$ cat src/rtl/uart_tx_arbiter_ctrl.sv
// Round-robin shared UART transmitter: start, LSB-first data, optional parity and stop bits.
// Latency: Req in cycle n gives Ack and Tx=0 in cycle n+1. Backpressure: Req is held until Ack; requests are ignored while Busy.
module uart_tx_arbiter_ctrl #(
  parameter int CLKS_PER_BIT = 434,
  parameter int DATA_BITS    = 8,
  parameter int PARITY_EN    = 0,
  parameter int PARITY_ODD   = 0,
  parameter int STOP_BITS    = 1
) (
  input  logic                 Clk,
  input  logic                 Reset,
  input  logic                 Req0,
  input  logic [DATA_BITS-1:0] Data0,
  output logic                 Ack0,
  input  logic                 Req1,
  input  logic [DATA_BITS-1:0] Data1,
  output logic                 Ack1,
  output logic                 Tx,
  output logic                 Busy,
  output logic                 Grant_Id,
  output logic                 Flag_Tx
);

  localparam int BAUD_W = (CLKS_PER_BIT > 1) ? $clog2(CLKS_PER_BIT) : 1;
  localparam logic [BAUD_W-1:0] BAUD_LAST = BAUD_W'(CLKS_PER_BIT - 1);
  localparam logic [2:0] DATA_LAST = 3'(DATA_BITS - 1);
  localparam logic [2:0] STOP_LAST = 3'(STOP_BITS - 1);

  typedef enum logic [2:0] {
    S_IDLE,
    S_START,
    S_DATA,
    S_PARITY,
    S_STOP
  } state_t;

  state_t                r_state;
  logic [BAUD_W-1:0]     r_baud_cnt;
  logic [2:0]            r_bit_cnt;
  logic [DATA_BITS-1:0]  r_shift;
  logic                  r_parity;
  logic                  r_rr_ptr;
  logic                  r_tx;
  logic                  r_busy;
  logic                  r_ack0;
  logic                  r_ack1;
  logic                  r_grant_id;
  logic                  r_flag_tx;

  logic                  w_any_req;
  logic                  w_winner;
  logic [DATA_BITS-1:0]  w_win_data;
  logic                  w_bit_end;

  // On contention the pointer decides; a lone requester always wins.
  assign w_any_req  = Req0 | Req1;
  assign w_winner   = (Req0 & Req1) ? r_rr_ptr : Req1;
  assign w_win_data = w_winner ? Data1 : Data0;
  assign w_bit_end  = (r_baud_cnt == BAUD_LAST);

  always_ff @(posedge Clk) begin
    if (Reset) begin
      r_state    <= S_IDLE;
      r_baud_cnt <= '0;
      r_bit_cnt  <= '0;
      r_shift    <= '0;
      r_parity   <= 1'b0;
      r_rr_ptr   <= 1'b0;
      r_tx       <= 1'b1;
      r_busy     <= 1'b0;
      r_ack0     <= 1'b0;
      r_ack1     <= 1'b0;
      r_grant_id <= 1'b0;
      r_flag_tx  <= 1'b0;
    end else begin
      r_ack0    <= 1'b0;
      r_ack1    <= 1'b0;
      r_flag_tx <= 1'b0;
      if (r_state != S_IDLE) begin
        r_baud_cnt <= w_bit_end ? '0 : r_baud_cnt + BAUD_W'(1);
      end
      case (r_state)
        S_IDLE: begin
          if (w_any_req) begin
            r_state    <= S_START;
            r_tx       <= 1'b0;
            r_busy     <= 1'b1;
            r_ack0     <= ~w_winner;
            r_ack1     <= w_winner;
            r_shift    <= w_win_data;
            r_parity   <= (^w_win_data) ^ (PARITY_ODD != 0);
            r_grant_id <= w_winner;
            r_rr_ptr   <= ~w_winner;
            r_baud_cnt <= '0;
            r_bit_cnt  <= '0;
          end
        end
        S_START: begin
          if (w_bit_end) begin
            r_state   <= S_DATA;
            r_tx      <= r_shift[0];
            r_shift   <= r_shift >> 1;
            r_bit_cnt <= '0;
          end
        end
        S_DATA: begin
          if (w_bit_end) begin
            if (r_bit_cnt == DATA_LAST) begin
              r_bit_cnt <= '0;
              if (PARITY_EN != 0) begin
                r_state <= S_PARITY;
                r_tx    <= r_parity;
              end else begin
                r_state <= S_STOP;
                r_tx    <= 1'b1;
              end
            end else begin
              r_bit_cnt <= r_bit_cnt + 3'd1;
              r_tx      <= r_shift[0];
              r_shift   <= r_shift >> 1;
            end
          end
        end
        S_PARITY: begin
          if (w_bit_end) begin
            r_state   <= S_STOP;
            r_tx      <= 1'b1;
            r_bit_cnt <= '0;
          end
        end
        S_STOP: begin
          if (w_bit_end) begin
            if (r_bit_cnt == STOP_LAST) begin
              // One idle cycle follows so Flag_Tx never coincides with the next Ack.
              r_state   <= S_IDLE;
              r_busy    <= 1'b0;
              r_flag_tx <= 1'b1;
              r_bit_cnt <= '0;
            end else begin
              r_bit_cnt <= r_bit_cnt + 3'd1;
            end
            r_tx <= 1'b1;
          end
        end
        default: begin
          r_state <= S_IDLE;
          r_tx    <= 1'b1;
          r_busy  <= 1'b0;
        end
      endcase
    end
  end

  assign Ack0     = r_ack0;
  assign Ack1     = r_ack1;
  assign Tx       = r_tx;
  assign Busy     = r_busy;
  assign Grant_Id = r_grant_id;
  assign Flag_Tx  = r_flag_tx;

endmodule
$ cat config.mk
export PLATFORM = asap7
export DESIGN_NAME = uart_tx_arbiter_ctrl
export DESIGN_NICKNAME = d
export VERILOG_FILES = /design/src/rtl/uart_tx_arbiter_ctrl.sv
export SDC_FILE = /design/constraint.sdc
export NUM_CORES = 1
export LEC_CHECK = 0
export BUFFER_PORTS_ARGS = -buffer_cell BUFx2_ASAP7_75t_R
export CAP_MARGIN = 0
export CORE_ASPECT_RATIO = 1.2
export CORE_MARGIN = 1.5
export CORE_UTILIZATION = 62
export CORNER = TC
export CTS_CLUSTER_SIZE = 25
export DETAILED_ROUTE_END_ITERATION = 8
export PLACE_DENSITY = 0.92
export REMOVE_ABC_BUFFERS = 1
export SYNTH_ARGS = -nofsm -noshare
export SYNTH_HDL_FRONTEND = slang
export SYNTH_SLANG_ARGS = --single-unit
$ cat constraint.sdc
# times in ps, capacitances in fF
create_clock -name Clk -period 730 [get_ports Clk]
set_input_delay 219 -clock Clk [delete_from_list [all_inputs] [get_ports Clk]]
set_output_delay 219 -clock Clk [all_outputs]
set_load 0.5 [all_outputs]
=== Yosys cells after proc, flatten, opt, wreduce, memory -nomap -nowiden ===
Index checks and enable logic that the tools add are counted.

* Register bits: 30
* Input bits: 20
* Output and inout bits: 6
* Word-level logic and storage cells: 90

* $add $sub $neg: 2
* Equality and inequality tests: 16
* Mux-type cells: 37
* Bitwise gates (word level): 8
* Reduce and logical (&&, ||, !) cells: 16

{| class="wikitable"
|+ Operators by type and width
! kind !! number
|-
| 8-bit two-way mux || 5
|-
| 3-bit two-way mux || 13
|-
| 9-bit two-way mux || 4
|-
| 8-bit one-hot mux with 3 select lines || 1
|-
| 2-bit != test (second input constant) || 8
|-
| 3-bit one-hot mux with 5 select lines || 1
|-
| 3-bit one-hot mux with 4 select lines || 1
|-
| 1-bit two-way mux || 10
|-
| 5-bit AND reduction || 2
|-
| 9-bit by 1-bit adder with 9-bit output (second input constant) || 1
|-
| 9-bit == test (second input constant) || 1
|-
| 3-bit OR reduction || 3
|-
| 4-bit AND reduction || 2
|-
| 7-bit AND reduction || 1
|-
| 3-bit by 2-bit == test with 1-bit output (second input constant) || 2
|-
| 3-bit == test (second input constant) || 2
|-
| 3-bit logical NOT || 2
|-
| 1-bit inverter || 6
|-
| 3-bit nonzero test || 2
|-
| 2-bit by 1-bit != test with 1-bit output (second input constant) || 2
|-
| 1-bit one-hot mux with 4 select lines || 1
|-
| 4-bit nonzero test || 1
|-
| 2-bit OR reduction || 2
|-
| 3-bit by 1-bit adder with 3-bit output (second input constant) || 1
|-
| 5 further kinds || 5
|}

=== Longest topological paths before layout ===
Gate-level depths: netlist of run 1.

* Word-level depth: 5
* Mapped depth: 7
* Mapped depth without buffers: 5

=== Worst setup path before layout of run 1 ===
OpenSTA, ideal clock, no wires.

* Path kind: input to register
* Start: in Req1
* End: reg r_shift[0]
* Library setup time: 5.8 ps
* Arrival: 382.7 ps
* Required time: 724.2 ps
* Slack: 341.5 ps
* Stages on the path: 7
* Buffers on the path: 2
* Cells stage by stage: BUFx2 INVx1 AO21x1 BUFx2 AO21x1 OA211x2 AO21x2

* Cells in the longest elaborated chain, start to end: 5
* Elaborated cells between the ends (all ways): 8
* Those cells by class: eq/ne (1); mux (4); bitwise (2); reduce/logical (1)

{| class="wikitable"
|+ RTL lines
! what !! line !! RTL
|-
| start: declaration || 15 || <nowiki>input logic Req1,</nowiki>
|-
| 1-bit bitwise AND || 57 || <nowiki>assign w_winner = (Req0 & Req1) ? r_rr_ptr : Req1;</nowiki>
|-
| 1-bit two-way mux || 57 ||
|-
| 8-bit two-way mux || 58 || <nowiki>assign w_win_data = w_winner ? Data1 : Data0;</nowiki>
|-
| 8-bit two-way mux || 84 || <nowiki>if (w_any_req) begin</nowiki>
|-
| 8-bit one-hot mux with 3 select lines || 82 || <nowiki>case (r_state)</nowiki>
|-
| end signal: assignment || 90 || <nowiki>r_shift <= w_win_data;</nowiki>
|-
| end signal: assignment || 102 || <nowiki>r_shift <= r_shift >> 1;</nowiki>
|-
| end signal: assignment || 120 || <nowiki>r_shift <= r_shift >> 1;</nowiki>
|-
| end: declaration || 40 || <nowiki>logic [DATA_BITS-1:0] r_shift;</nowiki>
|}

Several ways; a longest one is shown, not always the timed one. The select of a mux whose other input is x is not followed.
A chain may end at the register's enable or synchronous reset.

==> reports/results.tsv, run 1 <==
stage	metric	value	unit
layout	FF+latch area	8.75	um^2
clocking	CTS tree	built	
worst_setup_path	worst reg2reg setup slack	418	ps
worst_setup_path	Crit. path cell count	5	
worst_setup_path	slowest CP cell	INVx1	
timing	max-slew violations	0	
detailed_routing	DRC Markers	0	
timing	Fin Clk Skew	3.86	ps
worst_setup_path	Required @ worst endpoint	776	ps
clocking	Post-CTS Setup Repair Bufs	0	
detailed_routing	DRT Pass-1 Iters	4	
timing	RSZ-0062 raised after global routing	false	
clocking	CTS resizes	0	
layout	fillcell total	220	
logic_synthesis	Syn Inst Count	222	
clocking	CTS Hold Bufs	0	
global_route	largest net degree at the start of global routing	29	
layout	most frequent cells in the layout	DFFHQNx1 (30), BUFx2 (30), INVx1 (28)	
placement	placed cell count	284	
layout	area grow syn2layout	9.41	%
placement	PortBufs	25	
timing	setup TNS	0	ps
timing	crit share post-route	57.7	%
timing	FMAX	2380	MHz
power	static leakage	23.8	nW
detailed_routing	vias per cell	7.21	
placement	DPL Wire Length	370	um
clocking	clock sinks	30	
detailed_routing	Detailed Route Iter0 Violations	78	
floorplanning	die height	10.2	um
detailed_routing	wire length on M3	251	um
clocking	CTS max path bufs	2	
worst_setup_path	Worst Setup SP	Reset	
detailed_routing	drt total wl	503	um
global_route	total gr overflow	0	
logic_synthesis	Synth area leader	DFFHQNx1	
timing	Hold Vio Cnt, Final	0	
power	Max VDD drop	0.865	mV
timing	final setup vio count	0	
layout	n_diodes	0	
timing	Worst slew margin	51.7	%
logic_synthesis	synth top area cells	DFFHQNx1 (33%), OA211x2 (7.8%), AO21x1 (6.9%), AOI21x1 (6.1%), NOR2x1 (5.2%)	
global_route	Total GRT Usage	6.96	%
logic_synthesis	Cell variety after synth	31	
worst_setup_path	max incr delay on CP	73	ps
layout	Multi-input gate area	15.5	um^2
worst_setup_path	crit path DAT	467	ps
logic_synthesis	Post-Syn Area	26.8	um^2
global_route	global-route wire length before repair	821	um
detailed_routing	ANT nets after route	0	
worst_setup_path	R2R depth	5	
floorplanning	DIE AREA	91.9	um^2
logic_synthesis	Syn Area/Cell	0.121	um^2
logic_synthesis	#FFs+latches synth	30	
detailed_routing	via count	2091	
worst_setup_path	Startpoint Class	primary input	
power	Pwr Density	4720	nW/um^2
layout	Layout Nets	259	
logic_synthesis	Synth top area share	32.6	%
worst_setup_path	largest delay contributor family on the critical path	buffers and inverters	
clocking	# H-tree levels	2	
layout	share of layout cells above drive strength 1	32.4	%
worst_setup_path	CP Cell Sequence	BUFx2 -> INVx1 -> OA21x2 -> OA211x2 -> AO21x2	
worst_hold_path	Hold Path Class	flip-flop to flip-flop	
timing	Final min period	421	ps
timing	Final WS setup	309	ps
status	status	complete, no violations	
floorplanning	Initial Utilization	64.3	%
timing	Slew @ Worst Pin	155	ps
worst_setup_path	FF-to-FF Start	r_state[1]	
logic_synthesis	synth warn	1	
worst_setup_path	R2R Path End	r_shift[2]	
placement	post-place setup slack	263	ps
worst_setup_path	Buf+Inv Stages, Crit Path	2	
job	number of max-cap violations	0	
floorplanning	I/O Pins	26	
worst_setup_path	Worst setup endpoint	r_shift[6]	
detailed_routing	Routed wire per std cell	1.73	um
floorplanning	die width	9.00	um
placement	global placement routability congestion	0.521	
detailed_routing	M4 routed WL	57	um
clocking	Skew-Pair Late Insertion Delay	49	ps
worst_setup_path	crit-path max FO	28	
clocking	Clock Tree Root	BUFx2	
global_route	vias in the first global route	1907	
worst_setup_path	CP Capture Type	flip-flop	
floorplanning	core area	41.7	um^2
logic_synthesis	register area share after synthesis	32.6	%
floorplanning	Row Count	26	
clocking	CTS Buf Count	5	
worst_setup_path	crit path kind	primary input to flip-flop	
detailed_routing	WL M2	176	um
clocking	CTS clk-pin slew, worst paths	27	ps
layout	final cell count without fillers	290	
==> power by group <==
part	switching [W]	internal (W)	total, W	leakage (nW)
Clock	0.0000155	0.00000950	0.0000250	0.477
Combinational	0.0000240	0.0000236	0.0000476	16.6
Sequential	0.00000705	0.0000588	0.0000658	6.67
Total	0.0000466	0.0000919	0.000139	23.8
==> sequential cells by signal, summed over array words and instances (netlist names), 3 cells and up <==
name and cells:
r_baud_cnt 9, r_state 3, r_bit_cnt 3, r_shift 8
==> routing by layer <==
layer	global-route usage (%)	part of all wire (%)
M2	13.9	35
M3	14.5	50
M4	3.24	11
M5	2.12	3.2
M6	0	0
M7	0	0
==> synthesized netlist by cell type <==
| library cell | count |
|---|---|
| AND2x2 | 6 |
| AND3x1 | 9 |
| AND4x1 | 2 |
| AND4x2 | 1 |
| AND5x1 | 1 |
| AND5x2 | 1 |
| AO21x1 | 21 |
| AO21x2 | 7 |
| AO221x1 | 4 |
| AO32x1 | 2 |
| AOI211x1 | 3 |
| AOI21x1 | 14 |
| BUFx2 | 9 |
| BUFx3 | 4 |
| BUFx6f | 2 |
| DFFHQNx1 | 30 |
| INVx1 | 28 |
| MAJx2 | 1 |
| NAND2x1 | 7 |
| NAND3x1 | 2 |
| NOR2x1 | 16 |
| OA211x2 | 18 |
| OA21x2 | 8 |
| OAI21x1 | 1 |
| OR2x2 | 1 |
| OR3x1 | 14 |
| OR3x2 | 1 |
| OR4x1 | 5 |
| OR5x1 | 2 |
| XNOR2x2 | 1 |
| XOR2x2 | 1 |
==> worst register-to-register path, stage by stage, from the launching register on <==
cell and delay [ps]:
DFFHQNx1 95, OR4x1 53, OA211x2 44, OA211x2 48
OA211x2 44, AO21x2 26
==> worst min-delay path by stage <==
stage | from | endpoint | slack (ps) | depth (start not counted)
2_1_floorplan | r_baud_cnt[2] | r_baud_cnt[2] | 62 | 1
3_3_place_gp | r_baud_cnt[2] | r_baud_cnt[2] | 64 | 1
3_5_place_dp | r_baud_cnt[2] | r_baud_cnt[2] | 66 | 1
4_1_cts | r_baud_cnt[2] | r_baud_cnt[2] | 65 | 1
5_1_grt | r_baud_cnt[2] | r_baud_cnt[2] | 67 | 1
6_report | r_baud_cnt[2] | r_baud_cnt[2] | 65 | 1
==> metrics by stage <==
stage	power [W]	util [%]	area, um^2	hold WS [ps]
final	0.000139	70.3	29.3	64.9
after global routing	0.000143	70.3	29.3	67.5
after CTS	0.000138	70.3	29.3	65.3
after detailed placement	0.000115	69.2	28.9	65.5
after global placement	0.000114	69.2	28.9	64.4
after floorplan	0.000106	-	25.5	61.5
==> area by class of cell <==
class,count,area share (%)
sequential,30,29.8
clock buffer,6,1.64
inverter,28,4.17
tap,52,5.17
timing repair buffer,25,6.21
multi-input combinational,149,53.0
==> kinds of logic (layout without fill, tap and decap cells) <==
group	count (synthesis)	after routing	synth area share, %
xor+xnor	2	2	1.20
compound gates	78	78	31.9
flops	30	30	32.6
simple gates	68	68	24.4
fa+ha+maj	1	1	0.489
buf+inv	43	59	9.41
(Power assumes the default switching activity.)
==> inputs of run 2 (changes only) <==
Settings changed: CORE_UTILIZATION 62 to 58, PLACE_DENSITY 0.92 to 0.87.
Clock period 730 ps to 400 ps, I/O delays scaled along.
==> run 2 against run 1 <==
Utilization decreased by 4.2 points. Power increased by 82%. Clock skew decreased by 0.20 ps. Largest cell class unchanged.
==> reports/results.tsv, run 2 (synthesis gave the netlist of run 1 again) <==
stage	metric	value	unit	change
layout	most frequent cells in the layout	BUFx2 (32), DFFHQNx1 (30), INVx1 (28)		
global_route	total gr overflow	0		unchanged
status	status	complete, no violations		
layout	final cell count without fillers	296		+2.1%
clocking	clock sinks	30		unchanged
timing	Worst slew margin	67.9	%	+16 points
layout	area grow syn2layout	10.7	%	
detailed_routing	Routed wire per std cell	1.64	um	-5.7%
worst_setup_path	Worst setup endpoint	r_shift[1]		
timing	Hold Vio Cnt, Final	0		unchanged
global_route	vias in the first global route	1831		-4.0%
clocking	Skew-Pair Late Insertion Delay	49	ps	about the same
detailed_routing	vias per cell	6.79		-5.8%
worst_setup_path	FF-to-FF Start	r_state[1]		
detailed_routing	DRC Markers	0		unchanged
layout	Largest register FFs	9		unchanged
clocking	CTS Buf Count	5		unchanged
detailed_routing	ANT nets after route	0		unchanged
timing	max-slew violations	0		unchanged
layout	Multi-input gate area	15.5	um^2	unchanged
power	Max VDD drop	1.98	mV	+130%
placement	global placement routability congestion	0.541		+3.9%
clocking	CTS resizes	0		unchanged
detailed_routing	via count	2011		-3.8%
layout	n_diodes	0		unchanged
layout	fillcell total	241		+9.5%
layout	fin area	29.7	um^2	+1.2%
worst_setup_path	crit path DAT	352	ps	-115 ps
power	static leakage	24.2	nW	+1.7%
timing	Fin Clk Skew	3.66	ps	-0.203 ps
clocking	CTS max path bufs	2		unchanged
worst_setup_path	R2R depth	5		unchanged
global_route	global-route wire length before repair	812	um	-1.1%
placement	PortBufs	25		unchanged
worst_hold_path	Hold Path Class	flip-flop to flip-flop		
worst_setup_path	Startpoint Class	flip-flop		
detailed_routing	Detailed Route Iter0 Violations	46		-41%
placement	DP Area	29.2	um^2	+1.1%
layout	post-layout util	66.1	%	-4.2 points
timing	Final min period	307	ps	
timing	setup TNS	0	ps	unchanged
timing	Slew @ Worst Pin	103	ps	-51.7 ps
floorplanning	Row Count	27		+3.8%
worst_setup_path	R2R Path End	r_shift[1]		
layout	Largest regs	r_baud_cnt x9, r_shift x8		
clocking	CTS tree	built		
detailed_routing	DRT Pass-1 Iters	4		unchanged
floorplanning	die height	10.4	um	+2.4%
clocking	Clock Tree Root	BUFx2		
global_route	Total GRT Usage	6.24	%	-0.72 points
floorplanning	die width	9.21	um	+2.3%
clocking	# H-tree levels	2		unchanged
worst_setup_path	worst reg2reg setup slack	93	ps	-324 ps
power	Pwr Density	8500	nW/um^2	+80%
clocking	CTS Hold Bufs	0		unchanged
worst_setup_path	crit-path max FO	12		-57%
global_route	largest net degree at the start of global routing	15		-48%
worst_setup_path	crit path kind	flip-flop to flip-flop		
floorplanning	core area	44.9	um^2	+7.6%
clocking	Post-CTS Setup Repair Bufs	0		unchanged
layout	FF+latch area	8.75	um^2	unchanged
worst_setup_path	Worst Setup SP	r_state[1]		
placement	DPL Wire Length	372	um	+0.62%
timing	crit share post-route	76.6	%	
floorplanning	DIE AREA	96.2	um^2	+4.7%
layout	register bank with the most flops	r_baud_cnt		
worst_setup_path	CP Capture Type	flip-flop		
timing	final setup vio count	0		unchanged
floorplanning	I/O Pins	26		unchanged
worst_setup_path	Required @ worst endpoint	446	ps	-330 ps
placement	placed cell count	289		+1.8%
job	number of max-cap violations	0		unchanged
floorplanning	Initial Utilization	59.7	%	-4.6 points
timing	RSZ-0062 raised after global routing	false		
layout	Layout Nets	262		+1.2%
layout	share of layout cells above drive strength 1	33.5	%	+1.1 points
timing	FMAX	3260	MHz	
layout	most common cell after layout, fill and taps aside	BUFx2		
detailed_routing	drt total wl	484	um	-3.8%
clocking	CTS clk-pin slew, worst paths	27	ps	about the same
timing	hold slack final	64.5	ps	-0.343 ps
## run 2: changes by cell type in the layout (fill, tap and decap cells not counted), sizes merged
cell,previous run,this run
BUF,31,35
## run 2: cell type report
type / count / share of cell area (%)
Tap cell: 54 / 5.30
Multi-Input combinational cell: 149 / 52.4
Timing Repair Buffer: 28 / 7.02
Inverter: 28 / 4.13
Clock buffer: 7 / 1.72
Sequential cell: 30 / 29.5
## run 2: through the flow
stage                     power [W]  worst slack (ps)
after floorplan            0.000193               117
after global placement     0.000209              83.9
after detailed placement   0.000210              81.8
after CTS                  0.000252              94.6
after global routing       0.000260              84.2
final                      0.000252              93.4
## run 2: worst min path at each step
stage                        startpoint            end  slack, ps  cells past startpoint
after floorplan           r_baud_cnt[2]  r_baud_cnt[2]         62                      1
after global placement    r_baud_cnt[2]  r_baud_cnt[2]         65                      1
after detailed placement  r_baud_cnt[2]  r_baud_cnt[2]         65                      1
after CTS                 r_baud_cnt[2]  r_baud_cnt[2]         65                      1
after global routing      r_baud_cnt[2]  r_baud_cnt[2]         66                      1
final                     r_baud_cnt[2]  r_baud_cnt[2]         65                      1
## run 2: where the power goes
group / switching (W) / internal (W)
Clock: 0.0000280 / 0.0000176
Sequential: 0.0000119 / 0.000107
Combinational: 0.0000440 / 0.0000434
## run 2: critical path, cell delays in order (launching register included)
cell,delay [ps]
DFFHQNx1,94
OR4x1,49
OA211x2,44
OA211x2,47
OA211x2,42
AO21x2,26
## run 2: metal layers
metal	wire (um)	up-vias	track usage, %
M5	12	0	1.69
M3	234	77	11.9
M7	0	-	0
M4	40	14	2.82
M1	-	827	-
M6	0	0	0
M2	197	1093	14.0
==> inputs of run 3 (changes only) <==
Settings changed: CORE_UTILIZATION 58 to 52, PLACE_DENSITY 0.87 to 0.83.
Clock period 400 ps to 260 ps, I/O delays scaled along.
==> run 3 against run 2 <==
Sequential power up 50%. Via count is 8.8% higher. Critical path depth is the same. Maximum frequency up 19%. Hold slack worse by 3.3 ps. Setup slack worse by 91 ps.
==> reports/results.tsv, run 3 (synthesis gave the netlist of run 1 again) <==
stage	metric	value	unit	change
clocking	CTS max path bufs	2		unchanged
worst_setup_path	FF-to-FF Start	r_state[1]		
placement	global placement routability congestion	0.539		-0.50%
layout	Largest regs	r_baud_cnt x9, r_shift x8		
floorplanning	Row Count	28		+3.7%
worst_setup_path	crit path kind	flip-flop to flip-flop		
worst_setup_path	max incr delay on CP	66	ps	-28 ps
floorplanning	Initial Utilization	54.3	%	-5.5 points
worst_setup_path	Buf+Inv Stages, Crit Path	0		unchanged
power	static leakage	31.7	nW	+31%
worst_setup_path	Startpoint Class	flip-flop		
detailed_routing	drt total wl	536	um	+11%
layout	register bank with the most flops	r_baud_cnt		
worst_setup_path	slowest CP cell	DFFHQNx1		
worst_setup_path	CP Cell Sequence	OR4x1 -> OA211x2 -> OA211x2 -> OA211x2 -> AO21x2		
timing	Slew @ Worst Pin	76.3	ps	-26.5 ps
layout	most frequent cells in the layout	BUFx2 (31), BUFx3 (31), DFFHQNx1 (30)		
clocking	Skew-Pair Late Insertion Delay	51	ps	+2 ps
global_route	global-route wire length before repair	866	um	+6.7%
layout	share of layout cells above drive strength 1	42.8	%	+9.3 points
placement	post-place setup slack	-0.270	ps	-82.1 ps
layout	Largest register FFs	9		unchanged
global_route	total gr overflow	0		unchanged
status	status	complete, no violations		
power	Pwr Density	13100	nW/um^2	+54%
timing	FMAX	3880	MHz	+19%
worst_setup_path	R2R depth	5		unchanged
timing	Fin Clk Skew	5.45	ps	+1.79 ps
worst_hold_path	Hold Path Class	primary input to flip-flop		
global_route	largest net degree at the start of global routing	18		+3
detailed_routing	ANT nets after route	0		unchanged
clocking	CTS Buf Count	5		unchanged
worst_setup_path	CP Capture Type	flip-flop		
floorplanning	die width	9.56	um	+3.8%
clocking	CTS Hold Bufs	0		unchanged
detailed_routing	DRC Markers	0		unchanged
floorplanning	DIE AREA	104	um^2	+8.0%
placement	PortBufs	25		unchanged
worst_setup_path	crit path DAT	307	ps	-45 ps
worst_setup_path	Required @ worst endpoint	310	ps	-136 ps
worst_hold_path	WHS Path Cells	3		+2
global_route	vias in the first global route	1999		+9.2%
clocking	CTS tree	built		
clocking	clock sinks	30		unchanged
placement	DPL Wire Length	414	um	+11%
clocking	CTS clk-pin slew, worst paths	31	ps	+4 ps
detailed_routing	vias per cell	6.55		-3.6%
timing	Final WS setup	2.54	ps	-90.9 ps
timing	final setup vio count	0		unchanged
timing	Worst slew margin	76.2	%	+8.3 points
timing	Final min period	257	ps	-49.1 ps
timing	crit share post-route	99.0	%	+22 points
layout	Layout Nets	297		+13%
timing	setup TNS	0	ps	unchanged
detailed_routing	Routed wire per std cell	1.60	um	-1.9%
worst_setup_path	crit-path max FO	7		-5
layout	final cell count without fillers	334		+13%
layout	n_diodes	0		unchanged
detailed_routing	DRT Pass-1 Iters	3		-1
timing	RSZ-0062 raised after global routing	false		
worst_hold_path	Worst Hold End	r_shift[7]		
layout	area grow syn2layout	24.9	%	
placement	placed cell count	320		+11%
detailed_routing	Detailed Route Iter0 Violations	35		-24%
global_route	Total GRT Usage	6.33	%	+0.094 points
detailed_routing	via count	2188		+8.8%
clocking	# H-tree levels	2		unchanged
job	number of max-cap violations	0		unchanged
worst_setup_path	largest delay contributor family on the critical path	compound AO/OA/AOI/OAI gates		
floorplanning	core area	49.4	um^2	+10%
floorplanning	die height	10.9	um	+4.0%
floorplanning	I/O Pins	26		unchanged
clocking	Clock Tree Root	BUFx2		
worst_setup_path	crit-path most repeated cell	OA211x2		
worst_setup_path	R2R Path End	r_shift[5]		
worst_hold_path	hold_sp	Data0[7]		
timing	max-slew violations	0		unchanged
timing	Hold Vio Cnt, Final	0		unchanged
worst_setup_path	worst reg2reg setup slack	3	ps	-91 ps
power	Max VDD drop	2.91	mV	+47%
==> run 3: cell count changes in the layout (fill, tap and decap cells not counted), sizes merged <==
| cell | delta |
|---|---|
| BUF | +36 |
==> run 3: repair_timing <==
action	CTS	global route
pin swaps	1	14
resized for setup	0	2
setup buffers	2	4
endpoints found under the setup margin	8	17
==> run 3: through the flow <==
| stage | utilization [%] | total power [W] | hold slack [ps] | area (um^2) |
|---|---|---|---|---|
| floorplan | - | 0.000297 | 61.5 | 25.5 |
| global placement | 65.0 | 0.000341 | 67.4 | 32.1 |
| detailed placement | 65.0 | 0.000342 | 68.4 | 32.1 |
| CTS | 67.0 | 0.000436 | 60.4 | 33.1 |
| global route | 67.8 | 0.000451 | 58.4 | 33.5 |
| finish | 67.8 | 0.000439 | 61.3 | 33.5 |
==> run 3: metal layers <==
| layer | up-vias | wire length (um) | part of all wire, % | track usage (%) |
|---|---|---|---|---|
| M6 | 0 | 0 | 0 | 0 |
| M5 | 0 | 15 | 2.8 | 1.93 |
| M3 | 107 | 269 | 50 | 12.4 |
| M4 | 17 | 60 | 11 | 3.04 |
| M2 | 1166 | 192 | 36 | 13.5 |
| M7 | - | 0 | 0 | 0 |
| M1 | 898 | - | - | - |
==> run 3: final cells by class <==
class | instances | area (um^2)
clock buffers | 8 | 0.758
fillers | 241 | 15.9
inverters | 28 | 1.22
multi-input cells | 149 | 15.6
flip-flops and latches | 30 | 8.75
well taps | 56 | 1.63
repair buffers | 63 | 5.55
==> run 3: how the worst max path moves through the flow <==
stage / startpoint / end / slack, ps / cells after the start
4_1_cts: r_state[1] / r_bit_cnt[2] / 0.3 / 5
6_report: r_state[1] / r_shift[5] / 3 / 5
5_1_grt: r_baud_cnt[3] / r_baud_cnt[8] / 0.07 / 6
2_1_floorplan: r_state[2] / r_bit_cnt[2] / -23 / 4
3_3_place_gp: Req1 / r_shift[7] / 0.7 / 6
3_5_place_dp: Req1 / r_shift[7] / -0.3 / 6
==> run 3: report_power, final <==
part           internal (W)  total (W)  switching [W]
Combinational     0.0000885   0.000166      0.0000779
Sequential         0.000165   0.000178      0.0000134
Clock             0.0000462  0.0000942      0.0000479
Total              0.000300   0.000439       0.000139
==> run 3: worst min-delay path, delay by kind of cell <==
kind / cells / cell delay, ps
AO/OA/AOI/OAI: 2 / 37
buffers and inverters: 1 / 15
